**config.mk**
```make
export PLATFORM = ihp-sg13g2
export DESIGN_NAME = ti_nibble_sharer
export DESIGN_NICKNAME = d
export VERILOG_FILES = /design/src/rtl/ti_nibble_sharer.sv
export SDC_FILE = /design/constraint.sdc
export NUM_CORES = 1
export LEC_CHECK = 0
export BUFFER_PORTS_ARGS = -buffer_cell sg13g2_buf_2
export CAP_MARGIN = 20
export CORE_AREA = 20 20 111 114
export CTS_BUF_LIST = sg13g2_buf_8
export DETAILED_ROUTE_END_ITERATION = 8
export DIE_AREA = 0 0 131 134
export PLACE_DENSITY = 0.81
export SKIP_LAST_GASP = 1
export SYNTH_ARGS = -nofsm -noshare
export SYNTH_HDL_FRONTEND = slang
export SYNTH_SLANG_ARGS = --single-unit
export TNS_END_PERCENT = 50
```
**constraint.sdc**
```tcl
create_clock -name clk -period 1.7 [get_ports clk]
set_input_delay 0.17 -clock clk [delete_from_list [all_inputs] [get_ports clk]]
set_output_delay 0.17 -clock clk [all_outputs]
set_load 0.02 [all_outputs]
```
**src/rtl/ti_nibble_sharer.sv**
```systemverilog
// ti_nibble_sharer
// ----------------
// Front end of the 4-bit threshold-implementation S-box. Takes unmasked
// nibbles over a valid/ready handshake, splits each into two Boolean shares
// with a fresh mask drawn from an internal 16-bit Galois LFSR, and presents
// the registered share pair in the layout the share functions consume.
//
// Ports
//   clk        clock, all state on rising edge
//   rst        asynchronous active-high reset
//   in_valid_i nibble present
//   in_data_i  unmasked nibble x
//   in_ready_o block accepts in_data_i this cycle
//   reseed_i   one-cycle pulse: load seed_in_i (or SEED if zero), re-warm
//   seed_in_i  new LFSR seed, sampled while reseed_i = 1
//   out_valid_o out_share_o holds a valid pair
//   out_share_o [3:0] = x ^ m (share 0), [7:4] = m (share 1)
//   out_ready_i downstream accepts out_share_o
//   pair_cnt_o number of accepted pairs, wraps modulo 2^CNT_WIDTH
//   busy_o     high while the LFSR is warming up
module ti_nibble_sharer #(
    parameter logic [15:0] SEED          = 16'hACE1,
    parameter int          WARMUP_CYCLES = 4,
    parameter int          CNT_WIDTH     = 16
) (
    input  logic                 clk,
    input  logic                 rst,
    input  logic                 in_valid_i,
    input  logic [3:0]           in_data_i,
    output logic                 in_ready_o,
    input  logic                 reseed_i,
    input  logic [15:0]          seed_in_i,
    output logic                 out_valid_o,
    output logic [7:0]           out_share_o,
    input  logic                 out_ready_i,
    output logic [CNT_WIDTH-1:0] pair_cnt_o,
    output logic                 busy_o
);

    typedef enum logic {
        S_WARMUP = 1'b0,
        S_RUN    = 1'b1
    } state_t;

    localparam logic [7:0] WARM_N  = 8'(WARMUP_CYCLES);
    localparam logic [8:0] WARM_N9 = 9'(WARMUP_CYCLES);
    localparam logic [CNT_WIDTH-1:0] CNT_ONE = {{(CNT_WIDTH-1){1'b0}}, 1'b1};

    state_t                 state_q, state_d;
    logic [15:0]            lfsr_q, lfsr_d;
    logic [7:0]             wcnt_q, wcnt_d;
    logic                   out_valid_q, out_valid_d;
    logic [7:0]             out_share_q, out_share_d;
    logic [CNT_WIDTH-1:0]   pair_cnt_q, pair_cnt_d;

    logic                   in_ready_w;
    logic                   accept_w;
    logic                   pop_w;
    logic [3:0]             mask_w;
    logic [8:0]             wcnt_inc_w;

    // Right-shift Galois LFSR, taps 16,14,13,11.
    function automatic logic [15:0] lfsr_step(input logic [15:0] v);
        return v[0] ? ((v >> 1) ^ 16'hB400) : (v >> 1);
    endfunction

    assign mask_w     = lfsr_q[3:0];
    assign accept_w   = in_valid_i && in_ready_w;
    assign pop_w      = out_valid_q && out_ready_i;
    assign wcnt_inc_w = {1'b0, wcnt_q} + 9'd1;

    // ------------------------------------------------------------------
    // State register
    // ------------------------------------------------------------------
    always_ff @(posedge clk or posedge rst) begin
        if (rst) begin
            state_q     <= S_WARMUP;
            lfsr_q      <= SEED;
            wcnt_q      <= 8'd0;
            out_valid_q <= 1'b0;
            out_share_q <= 8'h00;
            pair_cnt_q  <= '0;
        end else begin
            state_q     <= state_d;
            lfsr_q      <= lfsr_d;
            wcnt_q      <= wcnt_d;
            out_valid_q <= out_valid_d;
            out_share_q <= out_share_d;
            pair_cnt_q  <= pair_cnt_d;
        end
    end

    // ------------------------------------------------------------------
    // Next-state logic
    // ------------------------------------------------------------------
    always_comb begin
        state_d     = state_q;
        lfsr_d      = lfsr_q;
        wcnt_d      = wcnt_q;
        out_valid_d = out_valid_q;
        out_share_d = out_share_q;
        pair_cnt_d  = pair_cnt_q;

        if (reseed_i) begin
            // A zero seed would lock the LFSR, so fall back to SEED.
            lfsr_d  = (seed_in_i == 16'h0000) ? SEED : seed_in_i;
            wcnt_d  = 8'd0;
            state_d = S_WARMUP;
        end else begin
            case (state_q)
                S_WARMUP: begin
                    if (wcnt_q == WARM_N) begin
                        // Only reachable with a zero-length warm-up.
                        state_d = S_RUN;
                    end else begin
                        lfsr_d = lfsr_step(lfsr_q);
                        wcnt_d = wcnt_inc_w[7:0];
                        // Leave on the edge that takes the last step.
                        if (wcnt_inc_w == WARM_N9)
                            state_d = S_RUN;
                    end
                end
                S_RUN: begin
                    if (accept_w)
                        lfsr_d = lfsr_step(lfsr_q);
                end
                default: state_d = S_WARMUP;
            endcase
        end

        // Output register: a simultaneous pop and accept just replaces
        // the entry, so out_valid stays high.
        if (accept_w) begin
            out_share_d = {mask_w, in_data_i ^ mask_w};
            out_valid_d = 1'b1;
            pair_cnt_d  = pair_cnt_q + CNT_ONE;
        end else if (pop_w) begin
            out_valid_d = 1'b0;
        end
    end

    // ------------------------------------------------------------------
    // Outputs
    // ------------------------------------------------------------------
    always_comb begin
        in_ready_w = (state_q == S_RUN) && !reseed_i &&
                     (!out_valid_q || out_ready_i);
        busy_o     = (state_q == S_WARMUP);
    end

    assign in_ready_o  = in_ready_w;
    assign out_valid_o = out_valid_q;
    assign out_share_o = out_share_q;
    assign pair_cnt_o  = pair_cnt_q;

endmodule

```
**ihp-sg13g2_excerpts/config.mk**
```make
# Some lines of ihp-sg13g2/config.mk
# The design's config.mk overrides what is set with ?=.
export DONT_USE_CELLS += \
sg13g2_lgcp_1 \
sg13g2_sighold \
sg13g2_slgcp_1 \
sg13g2_dfrbp_2
export IO_PLACER_V ?= Metal2
export IO_PLACER_H ?= Metal3
export CORE_MARGIN ?= 17.5
export PLACE_DENSITY ?= 0.65
export MIN_ROUTING_LAYER    ?= Metal2
export MAX_ROUTING_LAYER    ?= Metal5
```
**ihp-sg13g2_excerpts/tech.lef**
```lef
# Some lines of ihp-sg13g2/lef/sg13g2_tech.lef
LAYER Metal1
  TYPE ROUTING ;
  DIRECTION HORIZONTAL ;
  PITCH 0.42 ;
  WIDTH 0.16 ;
END Metal1
LAYER Metal2
  TYPE ROUTING ;
  DIRECTION VERTICAL ;
  PITCH 0.48 ;
  WIDTH 0.20 ;
END Metal2
LAYER Metal3
  TYPE ROUTING ;
  DIRECTION HORIZONTAL ;
  PITCH 0.42 ;
  WIDTH 0.20 ;
END Metal3
LAYER Metal4
  TYPE ROUTING ;
  DIRECTION VERTICAL ;
  PITCH 0.48 ;
  WIDTH 0.20 ;
END Metal4
LAYER Metal5
  TYPE ROUTING ;
  DIRECTION HORIZONTAL ;
  PITCH 0.42 ;
  WIDTH 0.20 ;
END Metal5
# Some lines of ihp-sg13g2/lef/sg13g2_stdcell.lef
SITE CoreSite
  CLASS CORE ;
  SIZE 0.48 BY 3.78 ;
END CoreSite
```
**ihp-sg13g2_excerpts/setRC.tcl**
```tcl
# Some lines of ihp-sg13g2/setRC.tcl
# Resistance in kohm and capacitance in pF, per um of wire. Final timing uses extracted values instead.
set_layer_rc -layer Metal2 -resistance 2.53519E-03 -capacitance 1.69121E-04
set_layer_rc -layer Metal3 -resistance 1.54329E-03 -capacitance 1.82832E-04
set_layer_rc -layer Metal4 -resistance 6.31424E-04 -capacitance 1.66454E-04
set_layer_rc -layer Metal5 -resistance 6.84051E-04 -capacitance 8.57431E-05
set_wire_rc -signal -resistance 2.07259E-03 -capacitance 1.73072E-04
set_wire_rc -clock -resistance 2.48603E-03 -capacitance 1.44812E-04
```
**ihp-sg13g2_excerpts/cells.lib**
```liberty
/* An excerpt, not the whole library; the values are those that the flow read. It holds, for a
   selection of cell families, the type with the most total area after synthesis of the first run.
   It also covers part of the worst setup path after synthesis of the first run. Delay tables are
   given for some arcs of that path, cut to the rows and columns near its slews and loads. Where
   several tables fit an arc's edges, the slowest sets its delay; tables that set no delay on this
   path are left out. Further tables are examples, with their first few index points only. Other
   cells, attributes and tables are omitted. */
/* ihp-sg13g2/lib/sg13g2_stdcell_typ_1p20V_25C.lib */
library (sg13g2_stdcell_typ_1p20V_25C) {
  delay_model : table_lookup;
  capacitive_load_unit (1,pf);
  leakage_power_unit : "1pW";
  time_unit : "1ns";
  voltage_unit : "1V";
  nom_temperature : 25;
  nom_voltage : 1.2;
  operating_conditions (sg13g2_stdcell_typ_1p20V_25C) {
    process : 1;
    temperature : 25;
    voltage : 1.2;
  }
  lu_table_template (TIMING_DELAY_7x7ds1) {
    variable_1 : input_net_transition;
    variable_2 : total_output_net_capacitance;
  }
  power_lut_template (passive_POWER_7x1ds1) {
    variable_1 : input_transition_time;
  }
  cell (sg13g2_a221oi_1) {
    area : 14.5152;
    pin (Y) {
      direction : "output";
      function : "!((A1*A2)+(B1*B2)+C1)";
      timing () {
        related_pin : "A2";
        timing_sense : negative_unate;
        timing_type : combinational;
        when : "(A1 * B1 * !B2 * !C1)";
        cell_rise (TIMING_DELAY_7x7ds1) {
          index_1 ("0.0186, 0.0966, 0.174");
          index_2 ("0.001, 0.0234");
          values ( \
            "0.118621, 0.318279", \
            "0.148888, 0.349803", \
            "0.16945, 0.373222" \
          );
        }
      }
    }
    pin (A1) {
      direction : "input";
      capacitance : 0.00296655;
    }
    pin (A2) {
      direction : "input";
      capacitance : 0.00300247;
    }
    pin (B1) {
      direction : "input";
      capacitance : 0.00292453;
    }
    pin (B2) {
      direction : "input";
      capacitance : 0.00302059;
    }
    pin (C1) {
      direction : "input";
      capacitance : 0.0028559;
    }
  }
  cell (sg13g2_and2_1) {
    area : 9.072;
    pin (X) {
      direction : "output";
      function : "(A*B)";
      timing () {
        related_pin : "A";
        timing_sense : positive_unate;
        timing_type : combinational;
        cell_fall (TIMING_DELAY_7x7ds1) {
          index_1 ("0.0186, 0.0966, 0.174");
          index_2 ("0.0234, 0.039");
          values ( \
            "0.112298, 0.147222", \
            "0.147249, 0.182314", \
            "0.169767, 0.205039" \
          );
        }
      }
    }
    pin (A) {
      direction : "input";
      capacitance : 0.00254256;
    }
    pin (B) {
      direction : "input";
      capacitance : 0.00253612;
    }
  }
  cell (sg13g2_buf_16) {
    area : 45.36;
    pin (X) {
      direction : "output";
      function : "A";
      timing () {
        related_pin : "A";
        timing_sense : positive_unate;
        timing_type : combinational;
        cell_rise (TIMING_DELAY_7x7ds1) {
          index_1 ("0.0186, 0.0966");
          index_2 ("0.001, 0.3744");
          values ( \
            "0.0559696, 0.129942", \
            "0.09361, 0.168776" \
          );
        }
      }
    }
    pin (A) {
      direction : "input";
      capacitance : 0.0170499;
    }
  }
  cell (sg13g2_dfrbpq_1) {
    area : 48.9888;
    cell_leakage_power : 510.516;
    pin (Q) {
      direction : "output";
      function : "IQ";
      timing () {
        related_pin : "CLK";
        timing_sense : non_unate;
        timing_type : rising_edge;
        cell_rise (TIMING_DELAY_7x7ds1) {
          index_1 ("0.0186, 0.0966, 0.174");
          index_2 ("0.001, 0.0234");
          values ( \
            "0.156312, 0.221556", \
            "0.193883, 0.259702", \
            "0.219552, 0.28525" \
          );
        }
      }
    }
    pin (CLK) {
      direction : "input";
      capacitance : 0.00276968;
      internal_power () {
        rise_power (passive_POWER_7x1ds1) {
          index_1 ("0.0186, 0.0966");
          values ( \
            "0.0110468, 0.0106605" \
          );
        }
      }
    }
    pin (D) {
      direction : "input";
      capacitance : 0.00141962;
    }
    pin (RESET_B) {
      direction : "input";
      capacitance : 0.00508666;
    }
    ff (IQ,IQN) {
      clear : "RESET_B'";
      clocked_on : "CLK";
      next_state : "D";
    }
  }
  cell (sg13g2_mux2_1) {
    area : 18.144;
    cell_leakage_power : 246.339;
    pin (X) {
      direction : "output";
      function : "(!S*A0)+(S*A1)";
    }
    pin (A0) {
      direction : "input";
      capacitance : 0.00278055;
    }
    pin (A1) {
      direction : "input";
      capacitance : 0.00288461;
    }
    pin (S) {
      direction : "input";
      capacitance : 0.00505031;
    }
  }
  cell (sg13g2_nand2b_1) {
    area : 9.072;
    cell_leakage_power : 128.618;
    pin (Y) {
      direction : "output";
      function : "!(!A_N*B)";
    }
    pin (A_N) {
      direction : "input";
      capacitance : 0.00224218;
    }
    pin (B) {
      direction : "input";
      capacitance : 0.00302537;
    }
  }
  cell (sg13g2_o21ai_1) {
    area : 9.072;
    cell_leakage_power : 126.64;
    pin (Y) {
      direction : "output";
      function : "!((A1+A2)*B1)";
    }
    pin (A1) {
      direction : "input";
      capacitance : 0.00337155;
    }
    pin (A2) {
      direction : "input";
      capacitance : 0.0033406;
    }
    pin (B1) {
      direction : "input";
      capacitance : 0.00320963;
    }
  }
  cell (sg13g2_xnor2_1) {
    area : 14.5152;
    cell_leakage_power : 194.767;
    pin (Y) {
      direction : "output";
      function : "!(A^B)";
    }
    pin (A) {
      direction : "input";
      capacitance : 0.00562179;
    }
    pin (B) {
      direction : "input";
      capacitance : 0.00508831;
    }
  }
}
```
## Word-level counts from Yosys, hierarchy flattened

Index checks and enable logic that the tools add are counted.

| operators by class | value |
|---|---|
| add/subtract/negate cells | 2 |
| equal/unequal tests | 6 |
| mux-type cells | 15 |
| bitwise logic cells | 3 |
| reduce and logical (&&, ||, !) cells | 11 |

Operator list:

| cell | count |
|---|---|
| 16-bit two-way mux | 5 |
| 16-bit one-hot mux with 2 select lines | 1 |
| 8-bit two-way mux | 3 |
| 16-bit by 1-bit adder with 16-bit output (second input constant) | 1 |
| 16-bit zero test | 1 |
| 8-bit by 1-bit adder with 9-bit output (second input constant) | 1 |
| 9-bit by 3-bit equality test with 1-bit output (second input constant) | 1 |
| 8-bit by 3-bit equality test with 1-bit output (second input constant) | 1 |
| 1-bit two-way mux | 6 |
| 1-bit logical AND | 4 |
| 2-bit inequality test (second input constant) | 2 |
| 3-bit NOT with 4-bit output | 1 |
| 2-bit AND reduction | 2 |
| 4-bit bitwise XOR | 1 |
| 3-bit by 2-bit inequality test with 1-bit output (second input constant) | 1 |
| 3-bit inequality test (second input constant) | 1 |
| 1-bit zero test | 2 |
| 2-bit nonzero test | 1 |
| 1-bit logical OR | 1 |
| 1-bit NOT | 1 |

| storage, ports and cells | value |
|---|---|
| bits in registers | 50 |
| input port bits | 25 |
| output and inout bits | 27 |
| word-level logic and storage cells | 43 |

## Longest topological paths before layout

Gate-level depths: netlist of the first run.

| logic depth | value |
|---|---|
| depth in word-level cells | 7 |
| mapped depth | 7 |
| depth with buffers taken out | 4 |

## Worst setup path after synthesis of the first run

OpenSTA, ideal clock, no wires.

| path | value |
|---|---|
| kind | register to register |
| start | reg out_valid_q (netlist: out_valid_o) |
| end | reg lfsr_q[12] |
| arrival time | 1.035 ns |
| data required time | 1.578 ns |
| slack | 0.543 ns |
| cell stages (with the launch flop) | 7 |
| path through | dfrbpq_1 > nand2b_1 > and2_1 > a221oi_1 > buf_4 > buf_16 > mux2_1 |

| on the way | value |
|---|---|
| cells in the longest elaborated chain, start to end | 6 |

Ends and longest elaborated chain:

| what | RTL line | source |
|---|---|---|
| start, declared | 52 | `logic out_valid_q, out_valid_d;` |
| start signal, assigned | 87 | `out_valid_q <= out_valid_d;` |
| 1-bit zero test | 147 | `(!out_valid_q \|\| out_ready_i);` |
| 1-bit logical OR | 147 |  |
| 1-bit logical AND | 146 | `in_ready_w = (state_q == S_RUN) && !reseed_i &&` |
| net in_ready_o | 30 | `output logic in_ready_o,` |
| 1-bit logical AND | 68 | `assign accept_w = in_valid_i && in_ready_w;` |
| 3-bit by 2-bit inequality test with 1-bit output (no source line) | n/a |  |
| 2-bit AND reduction (no source line) | n/a |  |
| end signal, assigned | 85 | `lfsr_q <= lfsr_d;` |
| end, declared | 50 | `logic [15:0] lfsr_q, lfsr_d;` |

The timed path passes the listed nets, and every way through them passes these cells.
A chain may end at the register's enable or synchronous reset.

## Worst setup path in the final report of the first run

| path | value |
|---|---|
| start | reg wcnt_q[0] |
| end | reg lfsr_q[13] |

| on the way | value |
|---|---|
| cells in the longest elaborated chain, start to end | 3 |

Ends and longest elaborated chain:

| what | RTL line | source |
|---|---|---|
| start, declared | 51 | `logic [7:0] wcnt_q, wcnt_d;` |
| start signal, assigned | 86 | `wcnt_q <= wcnt_d;` |
| 8-bit by 3-bit equality test with 1-bit output | 112 | `if (wcnt_q == WARM_N) begin` |
| 3-bit inequality test (no source line) | n/a |  |
| 2-bit AND reduction (no source line) | n/a |  |

No other way between the ends.

## The excerpt's cells in the synthesized netlist of the first run

Cells by type:

| library cell | count | area of all instances (µm²) |
|---|---|---|
| dfrbpq_1 | 50 | 2449.4 |
| mux2_1 | 19 | 344.7 |
| xnor2_1 | 19 | 275.8 |
| o21ai_1 | 17 | 154.2 |
| nand2b_1 | 14 | 127.0 |
| buf_16 | 1 | 45.4 |
| a221oi_1 | 1 | 14.5 |
| and2_1 | 1 | 9.1 |
| types not in the excerpt (24) | 111 | 1095.9 |
| total | 233 | 4516.0 |

## Cell delays on the worst setup path before layout of the first run

OpenSTA, ideal clock, no wires.

| start of the path | value |
|---|---|
| kind | register to register |
| clock arrival at the launching flip-flop | 0.0000 ns |

Arc by arc:

| library cell | pins | edge in and out | slew at the input (ns) | fanout | load capacitance (pF) | cell delay (ns) |
|---|---|---|---|---|---|---|
| dfrbpq_1 | CLK->Q | rise->rise | 0.0000 | 2 | 0.0231 | 0.2117 |
| nand2b_1 | B->Y | rise->fall | 0.1022 | 4 | 0.0112 | 0.1114 |
| and2_1 | A->X | fall->fall | 0.0841 | 3 | 0.0258 | 0.1470 |
| a221oi_1 | A2->Y | fall->rise | 0.0876 | 1 | 0.0039 | 0.1710 |
| buf_4 | A->X | rise->rise | 0.1199 | 7 | 0.0479 | 0.1607 |
| buf_16 | A->X | rise->rise | 0.0665 | 10 | 0.0510 | 0.0891 |
| mux2_1 | S->X | rise->fall | 0.0287 | 1 | 0.0014 | 0.1442 |

| at the end point | value |
|---|---|
| arrival time | 1.0351 ns |
| data required time | 1.5782 ns |
| slack | 0.5431 ns |

==> flow_summary.toml, run 1 <==
[global_routing]
track_usage_pct = 6.040
grt_pass1_vias = 1870
grt_overflow = 0
antenna_found_initial = 0
grt_max_degree = 9
grt_pass1_wl_microns = 11820

[synthesis]
synth.largest_area_cell = "dfrbpq_1"
synth.distinct_cells = 32
ys_warn_count = 1
synth.avg_cell_area_sq_um = 19.38
syn_area_sq_um = 4516
synthCells = 233
synthTopCellsByCount = "dfrbpq_1 (50), mux2_1 (19), xnor2_1 (19)"
synth.most_common_cell = "dfrbpq_1"
synthesis.nets = 258
ys_seq_area_share_pct = 54.24
yosysTopAreaCellShare_pct = 54.24
ys_top_cells_by_area = "dfrbpq_1 (54%), mux2_1 (7.6%), xnor2_1 (6.1%)"
synthFlopType = "dfrbpq_1"
synth_seq_cells = 50

[route]
wl_per_cell_microns = 24.17
routed_via_density = 5.928
drtAntennaViolNets = 0
drc_errors = 0
wl_microns = 7395
first_pass_iters = 4
drt_iter0_markers = 68
vias = 1814

[sta]
worst_slack_ns = 0.2455
min_period_ns = 1.454
setup_viol = 0
max_freq_ghz = 0.6875
drv_fanout = 0
final_max_slew_viol_count = 0
fin_crit_sh_pct = 85.56
skew_ns = 0.001866
tightest_slew_ns = 0.4129
tns_ns = 0
relSlewSlack_pct = 83.53
hold_viol = 0
rsz0062_at_grt = "false"

[layout]
final_nets = 327
antenna_cells = 0
drive_above_1_share_pct = 23.86
instances_no_fill = 306
fill_cells = 393
syn_to_final_growth_pct = 16.51

[critical_path]
required_ns = 1.75
critical_path.endpoint_type = "register"
worst-setup-path-type = "register to register"
timing.rr.start = "wcnt_q[0]"
worstSetupStartpointType = "register"
cp_data_arrival_time_ns = 1.51
cp-startpoint = "wcnt_q[0]"
critPathMaxFanout = 8

[clock_tree]
h-tree-depth = 3
numCtsBuffers = 9
cts_resized = 0
cts_setup_buffers = 0
cts_buffer_depth = 2
cts.clk_slew.worst_paths_ns = 0.03
clock_sink_count = 50
postCtsHoldBufs = 0
insertion_delay_ns = 0.17
cts_tree = "done"
cts_root_buf = "buf_8"

[power]
power.leakage_uw = 0.2225
power.ir.vdd_worst_v = 0.009629
p_sw_share_pct = 21.10
p_int_uw = 2714
p_clk_share_pct = 19.9
seqPwrFrac_pct = 61.3
power_density_nw_per_um2 = 653.9
p_sw_uw = 725.8
p_comb_share_pct = 18.9

[floorplan]
die_y_microns = 134
taps = 0
ios = 52
initial_core_util_pct = 54.87
die_w_microns = 131
row_count = 24
dieArea_sq_um = 17550
core_sq_um = 8230

[placed_design]
dp_hpwl_microns = 5811
gp_congestion = 0.5313
place_ws_ns = 0.2510
dp_cells = 291
io_buffers = 51

[job]
drv_cap = 0

[worst_hold_path]
hp-start = "reseed_i"
hp-class = "input pin to register"

[run_status]
status = "completed"
==> layer usage <==
| layer | track usage (%) | vias up | wire [microns] |
|---|---|---|---|
| Metal2 | 15.63 | 809 | 4018 |
| Metal3 | 9.407 | 34 | 3205 |
| Metal5 | 0 | - | 0 |
| Metal4 | 0 | 0 | 170 |
| Metal1 | - | 971 | - |
==> flip-flops by register name (all words and copies together), names as in the netlist <==
name         cells
wcnt_q           8
out_valid_o      1
state_q          1
pair_cnt_o      16
out_share_o      8
lfsr_q          16
==> power groups by stage <==
stage	sequential (uW)	clock [uW]	combinational (uW)
2_1_floorplan	2150	0	415
3_3_place_gp	2120	0	641
3_5_place_dp	2120	0	656
4_1_cts	2110	695	658
5_1_grt	2140	734	708
6_report	2110	684	649
==> area by class of cell <==
class	count	area, sq um	share of cell area, %
Multi-Input combinational cell	159	1865	35.45
Sequential cell	50	2449	46.55
Clock inverter	6	32.66	0.6207
Clock buffer	9	212.3	4.034
Timing Repair Buffer	70	635.0	12.07
Inverter	12	67.13	1.276
==> metrics by stage <==
| stage | util, % | power, uW | area [sq um] | hold slack, ns |
|---|---|---|---|---|
| 2_1_floorplan | - | 2560 | 4516 | 0.2978 |
| 3_3_place_gp | 60.96 | 2759 | 5017 | 0.2682 |
| 3_5_place_dp | 60.96 | 2779 | 5017 | 0.2676 |
| 4_1_cts | 63.93 | 3468 | 5262 | 0.1712 |
| 5_1_grt | 63.93 | 3583 | 5262 | 0.1785 |
| 6_report | 63.93 | 3440 | 5262 | 0.1763 |
==> layout by cell type, fill, tap and decap left out, drive strengths merged <==
cell type and instances:
a21o 1, a21oi 2, a221oi 1, and2 1, and3 1, and4 3
buf 79, dfrbpq 50, inv 18, mux2 25, nand2 17, nand2b 14
nand3 4, nand3b 1, nand4 4, nor2 12, nor2b 5, nor3 10
nor4 8, o21ai 17, or2 3, or4 1, xnor2 19, xor2 10
==> logic make-up (layout without fill, tap and decap cells) <==
logic type,count (synthesis),after routing,synth area share [%]
AO/OA/AOI/OAI,21,21,4.419
AND/OR/NAND/NOR,84,84,17.28
XOR/XNOR,29,29,9.321
flip-flops,50,50,54.24
buffers and inverters,24,97,4.460
multiplexers,25,25,10.29
==> worst paths after layout <==
check	end	slack, ns	cells past startpoint
worst max-delay path	lfsr_q[13]	0.25	5
worst min register to register	pair_cnt_o[15]	0.27	1
max in group asynchronous	lfsr_q[4]	0.94	4
worst min-delay path	wcnt_q[6]	0.18	2
min in group asynchronous	wcnt_q[6]	0.27	2
worst max register to register	lfsr_q[13]	0.25	5
==> critical path, stage by stage, from the launching register on <==
cell,delay (ns)
dfrbpq_1,0.22
nor4_2,0.16
nand3_1,0.19
a221oi_1,0.40
buf_8,0.19
mux2_2,0.18
Power figures use the tool's default switching activity.
==> run 2: changes to the inputs <==
Settings changed: RECOVER_POWER from default to 25.
==> run 2 against run 1 <==
Against the previous run:
- clock skew about the same
- utilization decreased by 0.29 points
- largest cell class unchanged
- largest power group unchanged
- global-route usage unchanged
- combinational power shrank 2%
- cell area fell by 0.45%
- die area stayed put
==> flow_summary.toml, run 2 (synthesis gave the netlist of run 1 again) <==
[clock_tree]
postCtsHoldBufs = 0
numCtsBuffers = 9
cts.clk_slew.worst_paths_ns = 0.03
h-tree-depth = 3
cts_resized = 0
clock_sink_count = 50
cts_setup_buffers = 0
cts_buffer_depth = 2
cts_root_buf = "buf_8"
insertion_delay_ns = 0.17
cts_tree = "done"

[power]
p_sw_uw = 724.3
p_clk_share_pct = 20.0
p_comb_share_pct = 18.5
power_density_nw_per_um2 = 654.0
power.leakage_uw = 0.2231
p_sw_share_pct = 21.14
power.ir.vdd_worst_v = 0.009618
p_int_uw = 2701
seqPwrFrac_pct = 61.5

[sta]
skew_ns = 0.001774
final_max_slew_viol_count = 0
tightest_slew_ns = 0.4128
max_freq_ghz = 0.6878
fin_crit_sh_pct = 85.53
tns_ns = 0
drv_fanout = 0
min_period_ns = 1.454
relSlewSlack_pct = 83.54
worst_slack_ns = 0.2460
rsz0062_at_grt = "false"
setup_viol = 0
hold_viol = 0

[global_routing]
grt_pass1_wl_microns = 11820
grt_max_degree = 9
grt_pass1_vias = 1870
grt_overflow = 0
track_usage_pct = 6.040
antenna_found_initial = 0

[worst_hold_path]
hp-class = "input pin to register"
hold_depth = 2

[route]
drc_errors = 0
vias = 1808
drt_iter0_markers = 69
wl_microns = 7386
first_pass_iters = 4
drtAntennaViolNets = 0
routed_via_density = 5.908
wl_per_cell_microns = 24.14

[layout]
final_nets = 327
final_cell_mix = "dfrbpq_1 (50), buf_2 (39), buf_1 (29)"
drive_above_1_share_pct = 19.61
final_common_cell = "dfrbpq_1"
syn_to_final_growth_pct = 15.99
antenna_cells = 0
fill_cells = 391

[placed_design]
dp_hpwl_microns = 5811
gp_congestion = 0.5313
io_buffers = 51
place_ws_ns = 0.2510

[critical_path]
r2r_cells = 5
required_ns = 1.75
critPathMaxFanout = 8
worstSetupStartpointType = "register"
worst-setup-path-type = "register to register"
cp_data_arrival_time_ns = 1.51
critical_path.endpoint_type = "register"

[floorplan]
dieArea_sq_um = 17550
die_w_microns = 131
initial_core_util_pct = 54.87
ios = 52
core_sq_um = 8230
die_y_microns = 134
taps = 0
row_count = 24

[job]
drv_cap = 0

[run_status]
status = "completed"
[run 2: cell types whose count changed in the layout (fill, tap and decap cells not counted)]
cell	previous run	this run
buf_1	16	29
buf_2	52	39
[run 2: area by class of cell]
type,count,area (sq um),area share [%]
multi-input cells,159,1865,35.61
repair buffers,70,611.5,11.67
flip-flops and latches,50,2449,46.76
clock inverters,6,32.66,0.6235
inverters,12,67.13,1.282
clock buffers,9,212.3,4.053
[run 2: metrics by stage]
step | hold slack, ns | utilization [%] | cells | power, uW | cell area (sq um)
floorplan | 0.2978 | - | 233 | 2560 | 4516
global placement | 0.2682 | 60.96 | 291 | 2759 | 5017
finish | 0.1789 | 63.65 | 306 | 3426 | 5238
detailed placement | 0.2676 | 60.96 | 291 | 2779 | 5017
CTS | 0.1712 | 63.93 | 306 | 3468 | 5262
global route | 0.1785 | 63.65 | 306 | 3568 | 5238
[run 2: path summary, 6_finish.rpt]
kind / startpoint / to / slack, ns
worst max-delay path: wcnt_q[0] / lfsr_q[13] / 0.25
worst min-delay path: reseed_i / wcnt_q[6] / 0.18
worst max register to register: wcnt_q[0] / lfsr_q[13] / 0.25
worst min register to register: pair_cnt_o[15] / pair_cnt_o[15] / 0.27
max in group asynchronous: rst / lfsr_q[2] / 0.89
min in group asynchronous: rst / wcnt_q[6] / 0.27
[run 2: power groups by stage]
stage / combinational (uW) / sequential, uW / clock (uW)
after detailed placement: 656 / 2120 / 0
final: 635 / 2110 / 685
after global routing: 694 / 2140 / 734
after CTS: 658 / 2110 / 695
after floorplan: 415 / 2150 / 0
after global placement: 641 / 2120 / 0
[run 2: worst max-delay path, stage by stage, from the launching register on]
cell,delay [ns]
dfrbpq_1,0.22
nor4_2,0.16
nand3_1,0.19
a221oi_1,0.40
buf_8,0.19
mux2_2,0.18
[run 2: routing by layer]
layer	wire length, microns	GRT usage [%]	up-vias
Metal3	3196	9.407	32
Metal5	0	0	-
Metal1	-	-	971
Metal2	4024	15.63	805
Metal4	165	0	0
==> run 3: changes to the inputs <==
Settings changed: CORE_AREA 20 20 111 114 to 20 20 144 147, DIE_AREA 0 0 131 134 to 0 0 164 167, PLACE_DENSITY 0.81 to default.
==> run 3 against run 2 <==
Against the previous run:
- maximum frequency is 3.8% higher
- sequential share of layout area rose by 0.33 points
- register-to-register slack better by 0.05 ns
- worst hold slack better by 0.028 ns
- clock-buffer cell count unchanged
- sequential power about the same
- critical path type unchanged
- largest cell class unchanged
==> flow_summary.toml, run 3 (synthesis gave the netlist of run 1 again) <==
[sta]
max_freq_ghz = 0.7141
drv_fanout = 0
worst_slack_ns = 0.2996
skew_ns = 0.002478
min_period_ns = 1.400
setup_viol = 0
final_max_slew_viol_count = 0
fin_crit_sh_pct = 82.37
relSlewSlack_pct = 89.95
rsz0062_at_grt = "false"
tns_ns = 0
hold_viol = 0
tightest_slew_ns = 0.2521

[critical_path]
cp_data_arrival_time_ns = 1.45
required_ns = 1.75
critPathMaxFanout = 7
worstSetupStartpointType = "register"
critical_path.endpoint_type = "register"
worst-setup-path-type = "register to register"

[route]
wl_metal4_microns = 30
metal3_length_microns = 3683
drt_iter0_markers = 47
routed_via_density = 5.678
metal2Wirelength_microns = 3976
first_pass_iters = 4
drtAntennaViolNets = 0
drc_errors = 0
wl_per_cell_microns = 25.06
wl_microns = 7694
vias = 1743

[global_routing]
antenna_found_initial = 0
grt_overflow = 0
track_usage_pct = 3.879
grt_max_degree = 9
grt_pass1_wl_microns = 11970
grt_pass1_vias = 1917

[floorplan]
die_w_microns = 164
ios = 52
taps = 0
die_y_microns = 167
row_count = 32
core_sq_um = 14980
dieArea_sq_um = 27390
initial_core_util_pct = 30.15

[power]
p_int_uw = 2679
power_density_nw_per_um2 = 655.4
seqPwrFrac_pct = 61.8
power.leakage_uw = 0.6333
p_sw_share_pct = 21.40
p_clk_share_pct = 20.3
p_sw_uw = 729.7
total_power_uw = 3409
p_comb_share_pct = 17.9
power.ir.vdd_worst_v = 0.01112

[clock_tree]
cts_tree = "done"
cts_resized = 0
cts_buffer_depth = 2
postCtsHoldBufs = 0
cts_root_buf = "buf_8"
clock_sink_count = 50
insertion_delay_ns = 0.17
cts_setup_buffers = 0
h-tree-depth = 3
numCtsBuffers = 9
cts.clk_slew.worst_paths_ns = 0.03

[placed_design]
place_ws_ns = 0.3074
io_buffers = 51
gp_congestion = 0.4940
dp_hpwl_microns = 6152
placed_area_sq_um = 4993

[layout]
final_nets = 328
final_common_cell = "dfrbpq_1"
syn_to_final_growth_pct = 15.19
design_area_sq_um = 5202
final_cell_mix = "dfrbpq_1 (50), buf_1 (38), buf_2 (33)"
drive_above_1_share_pct = 16.94
antenna_cells = 0

[run_status]
status = "completed"

[job]
drv_cap = 0

[worst_hold_path]
hp-class = "input pin to register"
==> run 3: through the flow <==
stage / utilization [%] / hold WS, ns / cells
2_1_floorplan: - / 0.2978 / 233
3_5_place_dp: 33.33 / 0.2695 / 292
3_3_place_gp: 33.33 / 0.2694 / 292
6_report: 34.73 / 0.2070 / 307
4_1_cts: 34.97 / 0.1962 / 307
5_1_grt: 34.73 / 0.1939 / 307
==> run 3: cell type report <==
type | instances | area [sq um]
Sequential cell | 50 | 2449
Inverter | 12 | 67.13
Fill cell | 983 | 9778
Clock buffer | 9 | 212.3
Multi-Input combinational cell | 159 | 1865
Clock inverter | 6 | 32.66
Timing Repair Buffer | 71 | 575.2
==> run 3: routing by layer <==
layer	track usage (%)	vias up	part of all wire, %
Metal1	-	968	-
Metal2	8.596	761	52
Metal3	7.042	12	48
Metal4	0	2	0.39
Metal5	0	-	0.039
==> run 3: power groups by stage <==
stage          combinational [uW]  clock (uW)  sequential, uW
2_1_floorplan                 415           0            2150
3_3_place_gp                  633           0            2120
3_5_place_dp                  640           0            2130
4_1_cts                       640         715            2120
5_1_grt                       672         755            2140
6_report                      610         692            2110
==> run 3: path summary, 6_finish.rpt <==
kind	to	start	slack [ns]	cells past startpoint
min reg2reg	out_share_o[4]	out_share_o[4]	0.28	2
min in group asynchronous	wcnt_q[3]	rst	0.33	2
max	lfsr_q[2]	wcnt_q[0]	0.30	5
min	out_share_o[2]	in_data_i[2]	0.21	3
max reg2reg	lfsr_q[2]	wcnt_q[0]	0.30	5
max in group asynchronous	pair_cnt_o[10]	rst	0.85	4
==> run 3: worst max-delay path, stage by stage (launching register included) <==
cell	delay (ns)
dfrbpq_1	0.22
nor4_2	0.15
nand3_1	0.18
a221oi_1	0.27
buf_1	0.25
mux2_2	0.22
